$ cat src/rtl/riscv_pkg.sv
// Shared RISC-V front-end definitions: opcode constants, canonical NOP and
// the fetch FSM state type used by the fetch stage and its testbench.
package riscv_pkg;

   localparam logic [6:0]  OPC_RTYPE  = 7'b0110011;
   localparam logic [6:0]  OPC_LOAD   = 7'b0000011;
   localparam logic [6:0]  OPC_STORE  = 7'b0100011;
   localparam logic [6:0]  OPC_BRANCH = 7'b1100011;
   localparam logic [6:0]  OPC_OPIMM  = 7'b0010011;
   localparam logic [31:0] NOP_INSTR  = 32'h0000_0013;

   typedef enum logic [1:0] {
      FETCH = 2'd0,
      ISSUE = 2'd1,
      DRAIN = 2'd2
   } fetch_state_t;

endpackage

$ cat src/rtl/fetch_stage_if.sv
// Instruction-memory request/ready bus between the fetch stage (master)
// and a variable-latency instruction memory (slave).
interface fetch_stage_if #(
   parameter int XLEN = 32
);
   logic            imem_req;
   logic [XLEN-1:0] imem_addr;
   logic            imem_ready;
   logic [31:0]     imem_rdata;

   modport master (
      output imem_req,
      output imem_addr,
      input  imem_ready,
      input  imem_rdata
   );

   modport slave (
      input  imem_req,
      input  imem_addr,
      output imem_ready,
      output imem_rdata
   );
endinterface

$ cat src/rtl/fetch_stage_pc_next.sv
// Combinational next-PC select for the fetch stage: flush target, taken
// branch target or sequential pc+4, with redirect targets word-aligned.
module fetch_stage_pc_next #(
   parameter int XLEN = 32
)(
   input  logic [XLEN-1:0] pc,
   input  logic            branch_taken,
   input  logic [XLEN-1:0] branch_target,
   input  logic            flush,
   input  logic [XLEN-1:0] flush_target,
   output logic [XLEN-1:0] next_pc,
   output logic [XLEN-1:0] flush_pc
);
   localparam logic [XLEN-1:0] ALIGN_MASK = ~(XLEN'(2'b11));

   always_comb begin
      flush_pc = flush_target & ALIGN_MASK;
      if (flush) begin
         next_pc = flush_pc;
      end else if (branch_taken) begin
         next_pc = branch_target & ALIGN_MASK;
      end else begin
         // sequential path wraps naturally at 2^XLEN
         next_pc = pc + XLEN'(3'd4);
      end
   end
endmodule

$ cat src/rtl/fetch_stage.sv
// Instruction fetch stage: owns the PC, handshakes with instruction memory and
// holds each fetched word stable for decode until it is consumed or flushed.
module fetch_stage
   import riscv_pkg::*;
#(
   parameter int              XLEN     = 32,
   parameter logic [XLEN-1:0] RESET_PC = '0
)(
   input  logic              clk,
   input  logic              rst,
   fetch_stage_if.master     imem,
   input  logic              stall,
   input  logic              branch_taken,
   input  logic [XLEN-1:0]   branch_target,
   input  logic              flush,
   input  logic [XLEN-1:0]   flush_target,
   output logic [31:0]       instr,
   output logic [6:0]        opcode,
   output logic [XLEN-1:0]   pc,
   output logic              instr_valid
);
   fetch_state_t    state_q, state_d;
   logic [XLEN-1:0] pc_q, pc_d;
   logic [XLEN-1:0] pend_q, pend_d;
   logic [31:0]     instr_q, instr_d;
   logic            valid_q, valid_d;
   logic            req_q, req_d;
   logic            rdy_s;
   logic [XLEN-1:0] next_pc_s;
   logic [XLEN-1:0] flush_pc_s;

   fetch_stage_pc_next #(.XLEN(XLEN)) u_pc_next (
      .pc            (pc_q),
      .branch_taken  (branch_taken),
      .branch_target (branch_target),
      .flush         (flush),
      .flush_target  (flush_target),
      .next_pc       (next_pc_s),
      .flush_pc      (flush_pc_s)
   );

   // A ready only counts while our request is actually on the bus.
   assign rdy_s = imem.imem_ready & req_q;

   always_comb begin
      state_d = state_q;
      pc_d    = pc_q;
      pend_d  = pend_q;
      instr_d = instr_q;
      valid_d = valid_q;
      case (state_q)
         FETCH: begin
            if (flush) begin
               if (rdy_s || !req_q) begin
                  pc_d = flush_pc_s;
               end else begin
                  pend_d  = flush_pc_s;
                  state_d = DRAIN;
               end
            end else if (rdy_s) begin
               instr_d = imem.imem_rdata;
               valid_d = 1'b1;
               state_d = ISSUE;
            end else begin
               state_d = FETCH;
            end
         end
         DRAIN: begin
            // the stale request must complete before the redirect is fetched
            if (rdy_s) begin
               pc_d    = flush ? flush_pc_s : pend_q;
               state_d = FETCH;
            end else if (flush) begin
               pend_d = flush_pc_s;
            end else begin
               state_d = DRAIN;
            end
         end
         ISSUE: begin
            if (flush || !stall) begin
               valid_d = 1'b0;
               pc_d    = next_pc_s;
               state_d = FETCH;
            end else begin
               state_d = ISSUE;
            end
         end
         default: begin
            valid_d = 1'b0;
            state_d = FETCH;
         end
      endcase
      req_d = (state_d != ISSUE);
   end

   always_ff @(posedge clk or posedge rst) begin
      if (rst) begin
         state_q <= FETCH;
         pc_q    <= RESET_PC;
         pend_q  <= RESET_PC;
         instr_q <= NOP_INSTR;
         valid_q <= 1'b0;
         req_q   <= 1'b0;
      end else begin
         state_q <= state_d;
         pc_q    <= pc_d;
         pend_q  <= pend_d;
         instr_q <= instr_d;
         valid_q <= valid_d;
         req_q   <= req_d;
      end
   end

   assign imem.imem_req  = req_q;
   assign imem.imem_addr = pc_q;
   assign instr          = instr_q;
   assign opcode         = instr_q[6:0];
   assign pc             = pc_q;
   assign instr_valid    = valid_q;
endmodule
$ cat src/flat_wrapper.sv
// flat-port wrapper written by rule: the top's interface ports become plain ports
module fetch_stage_flat import riscv_pkg::*;
#(
   parameter int              XLEN     = 32,
   parameter logic [XLEN-1:0] RESET_PC = '0
)
  (clk, rst, stall, branch_taken, branch_target, flush, flush_target, instr, opcode, pc, instr_valid, imem_imem_req, imem_imem_addr, imem_imem_ready, imem_imem_rdata);
  fetch_stage_if #(.XLEN(XLEN)) imem_i ();
  input  logic clk;
  input  logic rst;
  input  logic stall;
  input  logic branch_taken;
  input  logic [XLEN-1:0] branch_target;
  input  logic flush;
  input  logic [XLEN-1:0] flush_target;
  output logic [31:0] instr;
  output logic [6:0] opcode;
  output logic [XLEN-1:0] pc;
  output logic instr_valid;
  output wire logic [$bits(imem_i.imem_req)-1:0] imem_imem_req;
  output wire logic [$bits(imem_i.imem_addr)-1:0] imem_imem_addr;
  input wire logic [$bits(imem_i.imem_ready)-1:0] imem_imem_ready;
  input wire logic [$bits(imem_i.imem_rdata)-1:0] imem_imem_rdata;
  assign imem_imem_req = imem_i.imem_req;
  assign imem_imem_addr = imem_i.imem_addr;
  assign imem_i.imem_ready = imem_imem_ready;
  assign imem_i.imem_rdata = imem_imem_rdata;
  fetch_stage #(.XLEN(XLEN), .RESET_PC(RESET_PC)) u_core (.clk(clk), .rst(rst), .imem(imem_i), .stall(stall), .branch_taken(branch_taken), .branch_target(branch_target), .flush(flush), .flush_target(flush_target), .instr(instr), .opcode(opcode), .pc(pc), .instr_valid(instr_valid));
endmodule
$ cat config.mk
export PLATFORM = ihp-sg13g2
export DESIGN_NAME = fetch_stage_flat
export DESIGN_NICKNAME = d
export VERILOG_FILES = /design/src/rtl/riscv_pkg.sv /design/src/rtl/fetch_stage_if.sv /design/src/rtl/fetch_stage_pc_next.sv /design/src/rtl/fetch_stage.sv /design/src/flat_wrapper.sv
export SDC_FILE = /design/constraint.sdc
export NUM_CORES = 1
export LEC_CHECK = 0
export ABC_AREA = 0
export BUFFER_PORTS_ARGS = -buffer_cell sg13g2_buf_2
export CAP_MARGIN = 15
export CORE_ASPECT_RATIO = 0.7
export CORE_MARGIN = 22
export CORE_UTILIZATION = 40
export DETAILED_ROUTE_END_ITERATION = 16
export MAX_ROUTING_LAYER = Metal4
export PLACE_DENSITY = 0.76
export REMOVE_ABC_BUFFERS = 1
export SYNTH_ARGS = -nofsm -noshare
export SYNTH_HDL_FRONTEND = slang
export SYNTH_SLANG_ARGS = --single-unit
export TNS_END_PERCENT = 5
$ cat constraint.sdc
create_clock -name clk -period 3.95 [get_ports clk]
set_clock_uncertainty 0.2 [all_clocks]
set_input_delay 0 -clock clk [delete_from_list [all_inputs] [get_ports clk]]
set_output_delay 0 -clock clk [all_outputs]
set_load 0.01 [all_outputs]
---- Word level (Yosys, flattened, before mapping) ----
Cells that the tools add are included.
word-level totals
  output and inout bits ................... 105
  word-level logic and storage cells ...... 55
  flip-flop bits (word level) ............. 100
cells by class
  muxes and demuxes ....................... 23
  bitwise logic cells ..................... 3
  reduce and logical (&&, ||, !) cells .... 11
  $add $sub $neg .......................... 1
  eq/ne operators ......................... 11
operator list
  cell                                                                     number
  32-bit 2-to-1 mux                                                        10
  32-bit one-hot mux with 3 select lines                                   1
  32-bit one-hot mux with 2 select lines                                   1
  32-bit by 3-bit adder with 32-bit output, second input constant          1
  2-bit by 1-bit inequality test with 1-bit output, second input constant  5
  2-bit 2-to-1 mux                                                         4
  2-bit inequality test, second input constant                             4
  4-bit AND reduction                                                      2
  2-bit one-hot mux with 3 select lines                                    1
  1-bit 2-to-1 mux                                                         5
  5-bit AND reduction                                                      1
  1-bit one-hot mux with 3 select lines                                    1
  3-bit AND reduction                                                      1
  3-bit nonzero test                                                       1
  2-bit by 1-bit equality test with 1-bit output, second input constant    1
  2-bit equality test, second input constant                               1
  1-bit logical NOT                                                        2
  2-bit logical NOT                                                        1
  1-bit logical OR                                                         2
  1-bit NOT                                                                2
  2-bit nonzero test                                                       1
  1-bit bitwise AND                                                        1

---- Depth between registers and ports, before layout ----
Gate-level depths: netlist of run 1.
  word-level depth ........................ 6
  depth in mapped cells ................... 8

---- Cells and area by module ----
A second synthesis of run 1 with hierarchy kept.
unflattened totals
  cells, all modules ...................... 663
  area, all modules ....................... 11,121.6 um2
modules (own cells, without submodules)
  module               seq. area each (um2)  cells an instance  area an instance (um2)  instances
  fetch_stage          4,898.9               458                9,111.9                 1
  fetch_stage_pc_next  0.0                   205                2,009.7                 1

---- Worst setup path after synthesis of run 1 ----
Ideal clock, no wire load.
  path kind ............................... register -> register
  from .................................... reg u_core.pc_q[3] (netlist: u_core.imem.imem_addr[3])
  to ...................................... reg u_core.pc_q[29] (netlist: u_core.imem.imem_addr[29])
  library setup time ...................... 0.138 ns
  arrival time ............................ 1.186 ns
  period minus slack after synthesis ...... 1.524 ns
  stages on the path, launching flop included .. 9
  setup slack ............................. 2.426 ns
  buffers on the path ..................... 3
  path through ............................ dfrbpq_1 > buf_8 > nand4_1 > buf_4 > nor4_2 > and2_1 > buf_8 > nand4_1 > a221oi_1
on the way
  word-level cells in the longest chain between the ends .. 5
RTL lines
  element                                   line                       text
  start, declared                           fetch_stage.sv:23          logic [XLEN-1:0] pc_q, pc_d;
  start signal, assigned                    fetch_stage.sv:106         pc_q <= pc_d;
  32-bit by 3-bit adder with 32-bit output  fetch_stage_pc_next.sv:24  next_pc = pc + XLEN'(3'd4);
  32-bit 2-to-1 mux                         fetch_stage_pc_next.sv:20  end else if (branch_taken) begin
  32-bit 2-to-1 mux                         fetch_stage_pc_next.sv:18  if (flush) begin
  32-bit 2-to-1 mux                         fetch_stage.sv:80          if (flush || !stall) begin
  32-bit one-hot mux with 3 select lines    fetch_stage.sv:51          case (state_q)
Every way passes these cells. The select of a mux whose other input is x is not followed.
A chain may end at the register's enable or synchronous reset.

---- Final worst setup path of run 1 ----
  from .................................... reg u_core.state_q[1]
  to ...................................... reg u_core.pc_q[4] (netlist: u_core.imem.imem_addr[4])
on the way
  word-level cells in the longest chain between the ends .. 3
  elaborated cells between the ends (all ways) .. 10
RTL lines
  element                                                                                    line                text
  start, declared                                                                            fetch_stage.sv:22   fetch_state_t state_q, state_d;
  start signal, assigned                                                                     fetch_stage.sv:105  state_q <= state_d;
  2-bit by 1-bit equality test with 1-bit output (tied with other cells)                     fetch_stage.sv:51
  2-bit by 1-bit inequality test with 1-bit output (no source line) (tied with other cells)  n/a
  5-bit AND reduction (no source line)                                                       n/a
Parallel ways exist; a longest one is shown, timed or not.

==> results of run 1 <==
power by group through the flow:
stage / sequential [W] / combinational [W] / clock, W
global placement: 0.00211 / 0.00108 / 0
detailed placement: 0.00212 / 0.00110 / 0
finish: 0.00213 / 0.00120 / 0.000936
CTS: 0.00211 / 0.00118 / 0.000938
global route: 0.00216 / 0.00129 / 0.000983
floorplan: 0.00215 / 0.000473 / 0
per-layer routing:
| layer | up-vias | global-route usage [%] | share of wire [%] |
|---|---|---|---|
| Metal2 | 2778 | 23.59 | 53 |
| Metal1 | 2944 | - | - |
| Metal4 | 0 | 0.1695 | 3.5 |
| Metal3 | 204 | 14.68 | 43 |
| Metal5 | - | - | 0 |
path summary, 6_finish.rpt:
path / endpoint / slack [ns] / depth (start not counted)
min in group asynchronous: u_core.imem.imem_addr[28] / 0.26 / 3
setup reg to reg: u_core.imem.imem_addr[4] / 1.58 / 10
hold / removal: u_core.instr[1] / 0.03 / 3
setup / recovery: u_core.imem.imem_addr[4] / 1.58 / 10
max in group asynchronous: u_core.instr[16] / 2.25 / 7
hold reg to reg: u_core.pend_q[1] / 0.08 / 1
cell type report:
class | count | area, sq um | share of cell area [%]
clock buffer | 17 | 749.3 | 5.134
inverter | 31 | 168.7 | 1.156
sequential | 100 | 4899 | 33.56
timing repair buffer | 370 | 3968 | 27.18
clock inverter | 12 | 65.32 | 0.4475
multi-input combinational | 422 | 4746 | 32.52
worst register-to-register path: stages (launching register included):
cell and delay (ns):
dfrbpq_1 0.22, inv_1 0.13, buf_1 0.19, mux2_1 0.18
and2_1 0.19, buf_1 0.20, buf_1 0.19, buf_1 0.19
nor2_1 0.07, a221oi_1 0.09, dlygate4sd3_1 0.40
what timing repair did:
| item | in CTS | in global routing |
|---|---|---|
| hold buffers | 101 | 0 |
| setup buffers | 0 | 0 |
| hold endpoints to repair | 100 | 0 |
placed cells by master (no fill, tap or decap), drive strengths merged, types with 6 or more instances in the layout:
cell type,netlist,routed
dfrbpq,100,100
mux2,68,68
nor3,19,19
nor2b,8,8
inv,31,43
xnor2,6,6
and2,18,18
nor2,37,37
nand2,33,33
nand4,23,23
a221oi,17,17
nor4,15,15
o21ai,42,42
a21o,20,20
a22oi,31,31
a21oi,17,17
buf,84,286
nand3,32,32
nand2b,16,16
dlygate4sd3,0,101
cells by family (layout without fill, tap and decap cells):
family	Yosys count	after routing	share of synthesized area, %
AO/OA/AOI/OAI	127	127	13.00
XOR/XNOR	8	8	1.100
buffers and inverters	115	430	8.614
flip-flops	100	100	46.42
multiplexers	68	68	11.69
AND/OR/NAND/NOR	219	219	19.17
sequential cells by signal (all words and copies together) (netlist names):
| register | cells |
|---|---|
| u_core.imem.imem_addr | 32 |
| u_core.imem.imem_req | 1 |
| u_core.instr | 32 |
| u_core.instr_valid | 1 |
| u_core.pend_q | 32 |
| u_core.state_q | 2 |
stage by stage:
step | hold slack, ns | utilization, %
final | 0.03391 | 56.90
after global routing | 0.03287 | 56.90
after CTS | 0.004536 | 56.90
after detailed placement | -0.05818 | 47.29
after global placement | -0.06633 | 47.29
after floorplan | -0.1279 | -
==> results.md, run 1 <==
- Status: finished, violations left
- Failing checks: fanout limit
- Clock transition at path regs: ~0.030 ns
- Worst setup path category: flop to flop
- Critical path data required time: approximately 3.9 ns
- Drt total wl: slightly above 30000 um
- DR WL Metal4: 1096 um
- Avg Inst Size Synth: 16.57 sq um
- Final cell count without fillers: 952
- First-pass GRT wire length: 45470 um
- Tmin final: between 2 and 2.5 ns
- Violation count after the first detailed-route iteration: just under 400
- Core Box Area: 25660 sq um
- CP cell instances: inv_1 -> buf_1 -> mux2_1 -> and2_1 -> buf_1 -> buf_1 -> buf_1 -> nor2_1 -> a221oi_1 -> dlygate4sd3_1
- Largest net degree at the start of global routing: 17
- P_int: just over 0.003 W
- Place WS: 1.929 ns
- R2r startpoint: u_core.state_q[1]
- Die Area: approximately 43000 sq um
- H-Tree Depth: 4
- Fin Setup TNS: 0 ns
- Initial core utilization: 41.14%
- HP Class: input port to flop
- Top-area cell type share of the netlist area: ~46%
- Post-CTS sizing: 0
- Commonest cells post-synth: dfrbpq_1 (100), mux2_1 (68), buf_1 (56), o21ai_1 (42), nor2_1 (35)
- Ant. Diodes: 0
- All-layer global routing usage: between 10% and 20%
- CP max stage delay: 0.40 ns
- Fraction of layout cells with a size suffix above 1: a little under a quarter
- Clk sinks: 100
- Width of the die: around 240 um
- Leakage: roughly 810 nW
- # Taps: 0
- Max_cap viols: 0
- Clock Root Buffer: buf_8
- Crit start category: flop
- Slew Limit Fails: 0
- Sw frac: about 27%
- Chip height: 179.9 um
- IO Port Bufs: 202
- Tcrit/Tclk final: around 60%
- Area growth syn-to-layout: 38.30%
- Tot Pwr: 0.004265 W
- RD Place Congestion: roughly 0.7
- #FFs+latches synth: 100
- Net Switching: 0.001168 W
- Initial antenna violation count: 0
- Slew @ Worst Pin: between 0.4 and 0.5 ns
- Clock Path Buffers: 2
- Vias per cell: between 6 and 7
- Setup-failing EPs final: 0
- Cells after synthesis: 637
- Clock power share: 21.9%
- Final Cell Area: 14600 sq um
- ANT nets after route: 0
- Unrepaired setup endpoints after global routing: false
- FMAX: 422.8 MHz
- CP Max Fanout: 7
- HPWL after detailed placement: roughly 24000 um
- TritonCTS clock tree: built
- Synth warn: 1
- Yosys cell types: 32
- Worst Setup End Kind: flop
- DRC Markers: 0
- Nets: roughly 1000
- Num CTS Buffers: 17
- CP arrival: approximately 2.3 ns
- CP Buf/Inv Count: 6
- Filler cells: 1375
- Max-fanout violation count: 1
- Metal2 WL: about 17000 um
- CP startpoint: u_core.state_q[1]
- Routed len/inst: between 30 and 40 um
- CP top delay family: buffers and inverters
- Via count: a little under 6000
- Final Hold Fails: 0
- Slowest cell on crit path: dlygate4sd3_1
- Placed cell areas: ~12000 sq um
- HP Start: imem_imem_rdata[1]
- Sequential share of power: 49.9%
- Pre-antenna DRT Iters: 5
- Io pins: 207
- Row cnt: 35
- PD cells: 292.2 nW/um^2
- Cells after DPL: ~800
- Vias in the first global route: between 6000 and 7000
- Clock Latency Late Sink: ~0.3 ns
- Top cells by area, synth: dfrbpq_1 (46%), mux2_1 (12%), buf_1 (3.9%), o21ai_1 (3.6%), a22oi_1 (3.2%)
- Count leader, synth: dfrbpq_1
- Post-Synthesis Cell Area: about 11000 sq um
- Synth area leader: dfrbpq_1
- Total grt overflow: 0
- Crit-path most repeated cell: buf_1
- Top_reg_cell synth: dfrbpq_1
- Metal3 WL post-DR: between 10000 and 15000 um
- Final worst slack: approximately 1.6 ns
- Relative slew slack: about four fifths
- Comb power frac: between 20 and 30%
- Sequential area share after synthesis: about 46%
- Worst VDD drop: roughly 3.4 mV
(Power assumes the default switching activity.)
==> run 2: changes to the inputs <==
--- a/config.mk
+++ b/config.mk
@@ -5,7 +5,7 @@
 export SDC_FILE = /design/constraint.sdc
 export NUM_CORES = 1
 export LEC_CHECK = 0
-export ABC_AREA = 0
+export ABC_AREA = 1
 export BUFFER_PORTS_ARGS = -buffer_cell sg13g2_buf_2
 export CAP_MARGIN = 15
 export CORE_ASPECT_RATIO = 0.7
@@ -13,7 +13,7 @@
 export CORE_UTILIZATION = 40
 export DETAILED_ROUTE_END_ITERATION = 16
 export MAX_ROUTING_LAYER = Metal4
-export PLACE_DENSITY = 0.76
+export PLACE_DENSITY = 0.79
 export REMOVE_ABC_BUFFERS = 1
 export SYNTH_ARGS = -nofsm -noshare
 export SYNTH_HDL_FRONTEND = slang
==> constraint.sdc (replaced) <==
create_clock -name clk -period 1.95 [get_ports clk]
set_clock_uncertainty 0.2 [all_clocks]
set_input_delay 0 -clock clk [delete_from_list [all_inputs] [get_ports clk]]
set_output_delay 0 -clock clk [all_outputs]
set_load 0.01 [all_outputs]
==> results.md, run 2 <==
- Status: finished, violations left
- Failing checks: hold timing, fanout limit, setup timing
- Pre-antenna DRT Iters: 5
- CP arrival: ~2.5 ns
- Clock Root Buffer: buf_8
- Crit start category: flop
- Final cell count without fillers: 994
- Clk sinks: 100
- Final Hold Fails: 4
- Critical path data required time: a little under 2 ns
- Synth area leader: dfrbpq_1
- Area growth syn-to-layout: 47.18%
- Sequential area share after synthesis: between 40% and 50%
- Yosys cell types: 26
- ANT nets after route: 0
- RD Place Congestion: 0.7124
- Metal2 WL: 14790 um
- Slew Limit Fails: 0
- Filler cells: between 1000 and 1500
- Initial core utilization: between 40% and 50%
- Commonest non-fill, non-tap cell in the layout: buf_2
- Max_cap viols: 0
- R2r setup slk: -0.52 ns
- All-layer global routing usage: between 10% and 20%
- Io pins: approximately 210
- Top cells by area, synth: dfrbpq_1 (49%), mux2_1 (7.9%), o21ai_1 (6.0%), buf_1 (4.9%), inv_1 (4.0%)
- Commonest cells post-synth: dfrbpq_1 (100), inv_1 (73), buf_1 (67), o21ai_1 (66)
- TritonCTS clock tree: built
- Cells after DPL: 860
- Worst hold stages: 5
- Width of the die: between 200 and 250 um
- Row cnt: 34
- Top Layer Used: Metal4
- HPWL after detailed placement: ~22000 um
- Relative slew slack: between 80 and 90%
- Initial antenna violation count: 0
- Avg Inst Size Synth: 15.75 sq um
- Clock Latency Late Sink: ~0.3 ns
- R2r startpoint: u_core.imem.imem_addr[3]
- Metal3 WL post-DR: around 12000 um
- Vias in the first global route: 5887
- Reg2reg end: u_core.imem.imem_addr[28]
- Chip height: 175.8 um
- #FFs+latches synth: 100
- Drt total wl: about 28000 um
- HP Class: input port to flop
- Cells after synthesis: 630
- Unrepaired setup endpoints after global routing: true
- Worst VDD drop: a little under 10 mV
- Clock Path Buffers: 2
- Num CTS Buffers: 17
- Clock transition at path regs: approximately 0.03 ns
- Top_reg_cell synth: dfrbpq_1
- Leakage: roughly 730 nW
- Synth warn: 1
- Tcrit/Tclk final: 126.5%
- Max-fanout violation count: 1
- Core Box Area: ~24000 sq um
- CP Max Fanout: 4
- HP Start: branch_taken
- Total grt overflow: 0
- IO Port Bufs: between 200 and 250
- Post-Synthesis Cell Area: 9921 sq um
- First-pass GRT wire length: around 42000 um
- Largest net degree at the start of global routing: 17
- Violation count after the first detailed-route iteration: 314
- # Taps: 0
- PD cells: just under 700 nW/um^2
- Nets: roughly 1100
- Ant. Diodes: 0
- Final worst slack: -0.5175 ns
- Die Area: around 41000 sq um
- Slew @ Worst Pin: approximately 0.35 ns
- Top-area cell type share of the netlist area: between 40% and 50%
- FMAX: approximately 410 MHz
- Via count: 5634
- Place WS: -0.5264 ns
- Reg2Reg Depth: 18
- Vias per cell: 5.668
- Tot Pwr: just over 0.01 W
- DR WL Metal4: ~1000 um
- Setup-failing EPs final: 13
- H-Tree Depth: 4
- Fin Setup TNS: -4.625 ns
- Hold Path Sink: u_core.imem.imem_addr[11]
- DRC Markers: 0
- Routed len/inst: ~28 um
- Worst Hold Margin: -0.1257 ns
- Count leader, synth: dfrbpq_1
- Commonest non-fill, non-tap cells in the layout: buf_2 (213), dlygate4sd3_1 (103), dfrbpq_1 (98)
- Tmin final: 2.467 ns
- Fraction of layout cells with a size suffix above 1: 26.66%
- Worst Setup End Kind: flop
- Worst setup path category: flop to flop
-- run 2: through the flow --
step / utilization (%) / instance area (sq um)
after CTS: 60.37 / 14560
after floorplan: - / 9348
after global placement: 50.02 / 12070
final: 60.54 / 14600
after detailed placement: 50.02 / 12070
after global routing: 60.54 / 14600
-- run 2: timing repair --
action,in CTS,in global routing
hold buffers,101,2
setup buffers,2,0
resized for setup,2,3
hold endpoints to repair,98,5
setup endpoints to repair,13,14
pin swaps,2,1
-- run 2: worst max-delay path by stage --
stage | to | startpoint | slack [ns] | cells past startpoint
floorplan | u_core.pend_q[12] | u_core.state_q[1] | -0.72 | 8
global placement | u_core.imem.imem_addr[29] | u_core.imem.imem_addr[3] | -0.30 | 17
detailed placement | u_core.imem.imem_addr[29] | u_core.imem.imem_addr[3] | -0.53 | 17
CTS | u_core.imem.imem_addr[31] | u_core.imem.imem_addr[3] | -0.47 | 17
global route | u_core.imem.imem_addr[31] | u_core.imem.imem_addr[3] | -0.70 | 17
finish | u_core.imem.imem_addr[28] | u_core.imem.imem_addr[3] | -0.52 | 18
-- run 2: per-layer routing --
metal	vias to the layer above	GRT usage, %
Metal1	2898	-
Metal2	2585	22.13
Metal3	151	14.83
Metal4	0	0.3147
Metal5	-	-
-- run 2: critical path, stage by stage, from the launching register on --
cell and delay (ns):
dfrbpq_2 0.19, nand2_2 0.08, nor3_2 0.11, nand4_1 0.18, nor3_2 0.12, nand4_1 0.17, nor3_2 0.13, buf_1 0.15
nand4_1 0.16, nor3_2 0.13, nand4_1 0.11, buf_4 0.12, nor3_2 0.08, nand3_1 0.15, nand2b_2 0.07, nand2_2 0.06
nand2_2 0.03, nand2_2 0.05, a21oi_2 0.06
-- run 2: cells by family after synthesis --
kind of cell	synth area share (%)
AND/OR/NAND/NOR	14.34
AO/OA/AOI/OAI	17.33
multiplexers	8.066
buffers and inverters	9.858
flip-flops	49.38
XOR/XNOR	1.024
-- run 2: layout make-up --
type	count	area [sq um]	share of cell area [%]
clock buffers	17	749.3	5.132
repair buffers	408	4424	30.29
flip-flops and latches	100	4903	33.57
inverters	74	404.6	2.771
multi-input cells	383	4057	27.78
clock inverters	12	65.32	0.4473
-- run 2: where the power goes --
| group | internal [W] | total [W] | switching [W] |
|---|---|---|---|
| logic | 0.00177 | 0.00371 | 0.00194 |
| registers | 0.00411 | 0.00450 | 0.000394 |
| clock network | 0.00125 | 0.00189 | 0.000638 |
| total | 0.00713 | 0.0101 | 0.00297 |
==> run 3: changes to the inputs <==
--- a/config.mk
+++ b/config.mk
@@ -12,9 +12,9 @@
 export CORE_MARGIN = 22
 export CORE_UTILIZATION = 40
 export DETAILED_ROUTE_END_ITERATION = 16
-export MAX_ROUTING_LAYER = Metal4
 export PLACE_DENSITY = 0.79
 export REMOVE_ABC_BUFFERS = 1
+export SKIP_LAST_GASP = 1
 export SYNTH_ARGS = -nofsm -noshare
 export SYNTH_HDL_FRONTEND = slang
 export SYNTH_SLANG_ARGS = --single-unit
==> results.md, run 3 (synthesis gave the netlist of run 2 again) <==
- Worst VDD drop: ~9.6 mV
- Via count: 5641
- Max_cap viols: 0
- H-Tree Depth: 4
- Io pins: 207
- HP Class: input port to flop
- RD Place Congestion: 0.5701
- CP max stage delay: between 0.15 and 0.2 ns
- Ant. Diodes: 0
- Footprint of the multi-input gates: 4052 sq um
- Clock Root Buffer: buf_8
- ANT nets after route: 0
- TritonCTS clock tree: built
- Initial antenna violation count: 0
- Worst Setup End Kind: flop
- R2r setup slk: -0.56 ns
- Slew @ Worst Pin: about 0.35 ns
- Reg2reg end: u_core.imem.imem_addr[28]
- DRC Markers: 0
- Unrepaired setup endpoints after global routing: true
- Violation count after the first detailed-route iteration: 290
- Num CTS Buffers: 17
- Clock Latency Late Sink: ~0.30 ns
- Status: finished, violations left
- Final Hold Fails: 0
- Worst hold stages: 3
- Filler cells: around 1200
- Reg2Reg Depth: 18
- Failing checks: fanout limit, setup timing
- Die Area: around 40000 sq um
- CP Max Fanout: 4
- CP arrival: roughly 2.5 ns
- HPWL after detailed placement: 21890 um
- All-layer global routing usage: under 10%
- Slew Limit Fails: 0
- Relative slew slack: around 86%
- Clock transition at path regs: 0.03 ns
- Worst setup path category: flop to flop
- R2r startpoint: u_core.imem.imem_addr[3]
- CP startpoint: u_core.imem.imem_addr[3]
- Row cnt: 34
- Cells after DPL: 860
- Clk sinks: 100
- Clock Path Buffers: 2
- Critical path data required time: 1.93 ns
- First-pass GRT wire length: approximately 42000 um
- Largest net degree at the start of global routing: 17
- FMAX: 398.2 MHz
- Leakage: slightly above 700 nW
- IO Port Bufs: between 200 and 250
- Slowest cell on crit path: dfrbpq_1
- CP cell instances: nand2_2 -> nor3_2 -> nand4_1 -> nor3_2 -> nand4_1 -> nor3_2 -> buf_1 -> nand4_1 -> nor3_2 -> nand4_1 -> buf_4 -> nor3_2 -> nand3_1 -> nand2b_2 -> nand2_2 -> nand2_2 -> nand2_2 -> a21oi_2
- Final worst slack: -0.5612 ns
- Chip height: ~180 um
- Place WS: -0.5264 ns
- Max-fanout violation count: 1
- Vias per cell: roughly 5.7
- Width of the die: about 230 um
- Reg area: just under 5000 sq um
- Core Box Area: 24120 sq um
- Initial core utilization: between 40% and 50%
- Fraction of layout cells with a size suffix above 1: between 20% and 30%
- Nets: ~1100
- Routed len/inst: ~29 um
- Area growth syn-to-layout: 46.98%
- Crit-path most repeated cell: nor3_2
- Drt total wl: ~28000 um
- Vias in the first global route: 5895
- # Taps: 0
- Commonest non-fill, non-tap cells in the layout: buf_2 (212), dlygate4sd3_1 (102), dfrbpq_1 (100)
- Final cell count without fillers: between 900 and 1000
- PD cells: 691.9 nW/um^2
- Tmin final: ~2.5 ns
- Setup-failing EPs final: 13
- Pre-antenna DRT Iters: 4
- Commonest non-fill, non-tap cell in the layout: buf_2
- Tcrit/Tclk final: 128.8%
- Total grt overflow: 0
- CP endpoint: u_core.imem.imem_addr[28]
- Crit start category: flop
==> run 3: what timing repair did <==
item | CTS | global route
pin swaps | 1 | 2
setup endpoints to repair | 13 | 17
endpoints found under the hold margin | 98 | 1
gates resized for setup | 0 | 1
hold buffers | 101 | 1
setup buffers | 2 | 1
==> run 3: routing by layer <==
metal / vias up / GRT usage [%] / wire length (um)
Metal1: 2897 / - / -
Metal2: 2607 / 22.11 / 15020
Metal3: 137 / 14.97 / 12550
Metal4: 0 / 0.3147 / 790
Metal5: - / 0 / 0
==> run 3: final cells by class <==
type | count | share of cell area, %
clock buffer | 17 | 5.139
clock inverter | 12 | 0.4479
inverter | 74 | 2.775
multi-input combinational | 383 | 27.78
sequential | 100 | 33.59
timing repair buffer | 408 | 30.26
==> run 3: critical path, delay by kind of cell, from the launching register on <==
family / cells / cell delay [ns]
and+or+nand+nor: 15 / 1.67
buffers and inverters: 2 / 0.27
DFF: 1 / 0.19
AOI/OAI and AO/OA: 1 / 0.06
==> run 3: worst min path at each step <==
stage                                  start               to  slack (ns)
after global routing      imem_imem_rdata[4]  u_core.instr[4]        0.03
after floorplan           imem_imem_rdata[0]  u_core.instr[0]       -0.13
after detailed placement  imem_imem_rdata[1]  u_core.instr[1]       -0.06
after CTS                 imem_imem_rdata[4]  u_core.instr[4]       0.006
after global placement    imem_imem_rdata[1]  u_core.instr[1]       -0.06
final                     imem_imem_rdata[4]  u_core.instr[4]        0.03
==> run 3: where the power goes <==
part	switching (W)	internal [W]	total, W
combinational	0.00194	0.00177	0.00370
clock	0.000637	0.00125	0.00188
sequential	0.000397	0.00411	0.00450
total	0.00297	0.00712	0.0101
==> run 3: metrics by stage <==
step	utilization, %	instance area, sq um	hold WS [ns]	setup TNS [ns]	power (W)
finish	60.46	14580	0.02638	-4.935	0.01009
detailed placement	50.02	12070	-0.05945	-4.412	0.008015
CTS	60.33	14550	0.006272	-4.602	0.01007
global placement	50.02	12070	-0.06431	-2.188	0.007929
global route	60.46	14580	0.02657	-8.051	0.01059
floorplan	-	9348	-0.1279	-53.10	0.006233
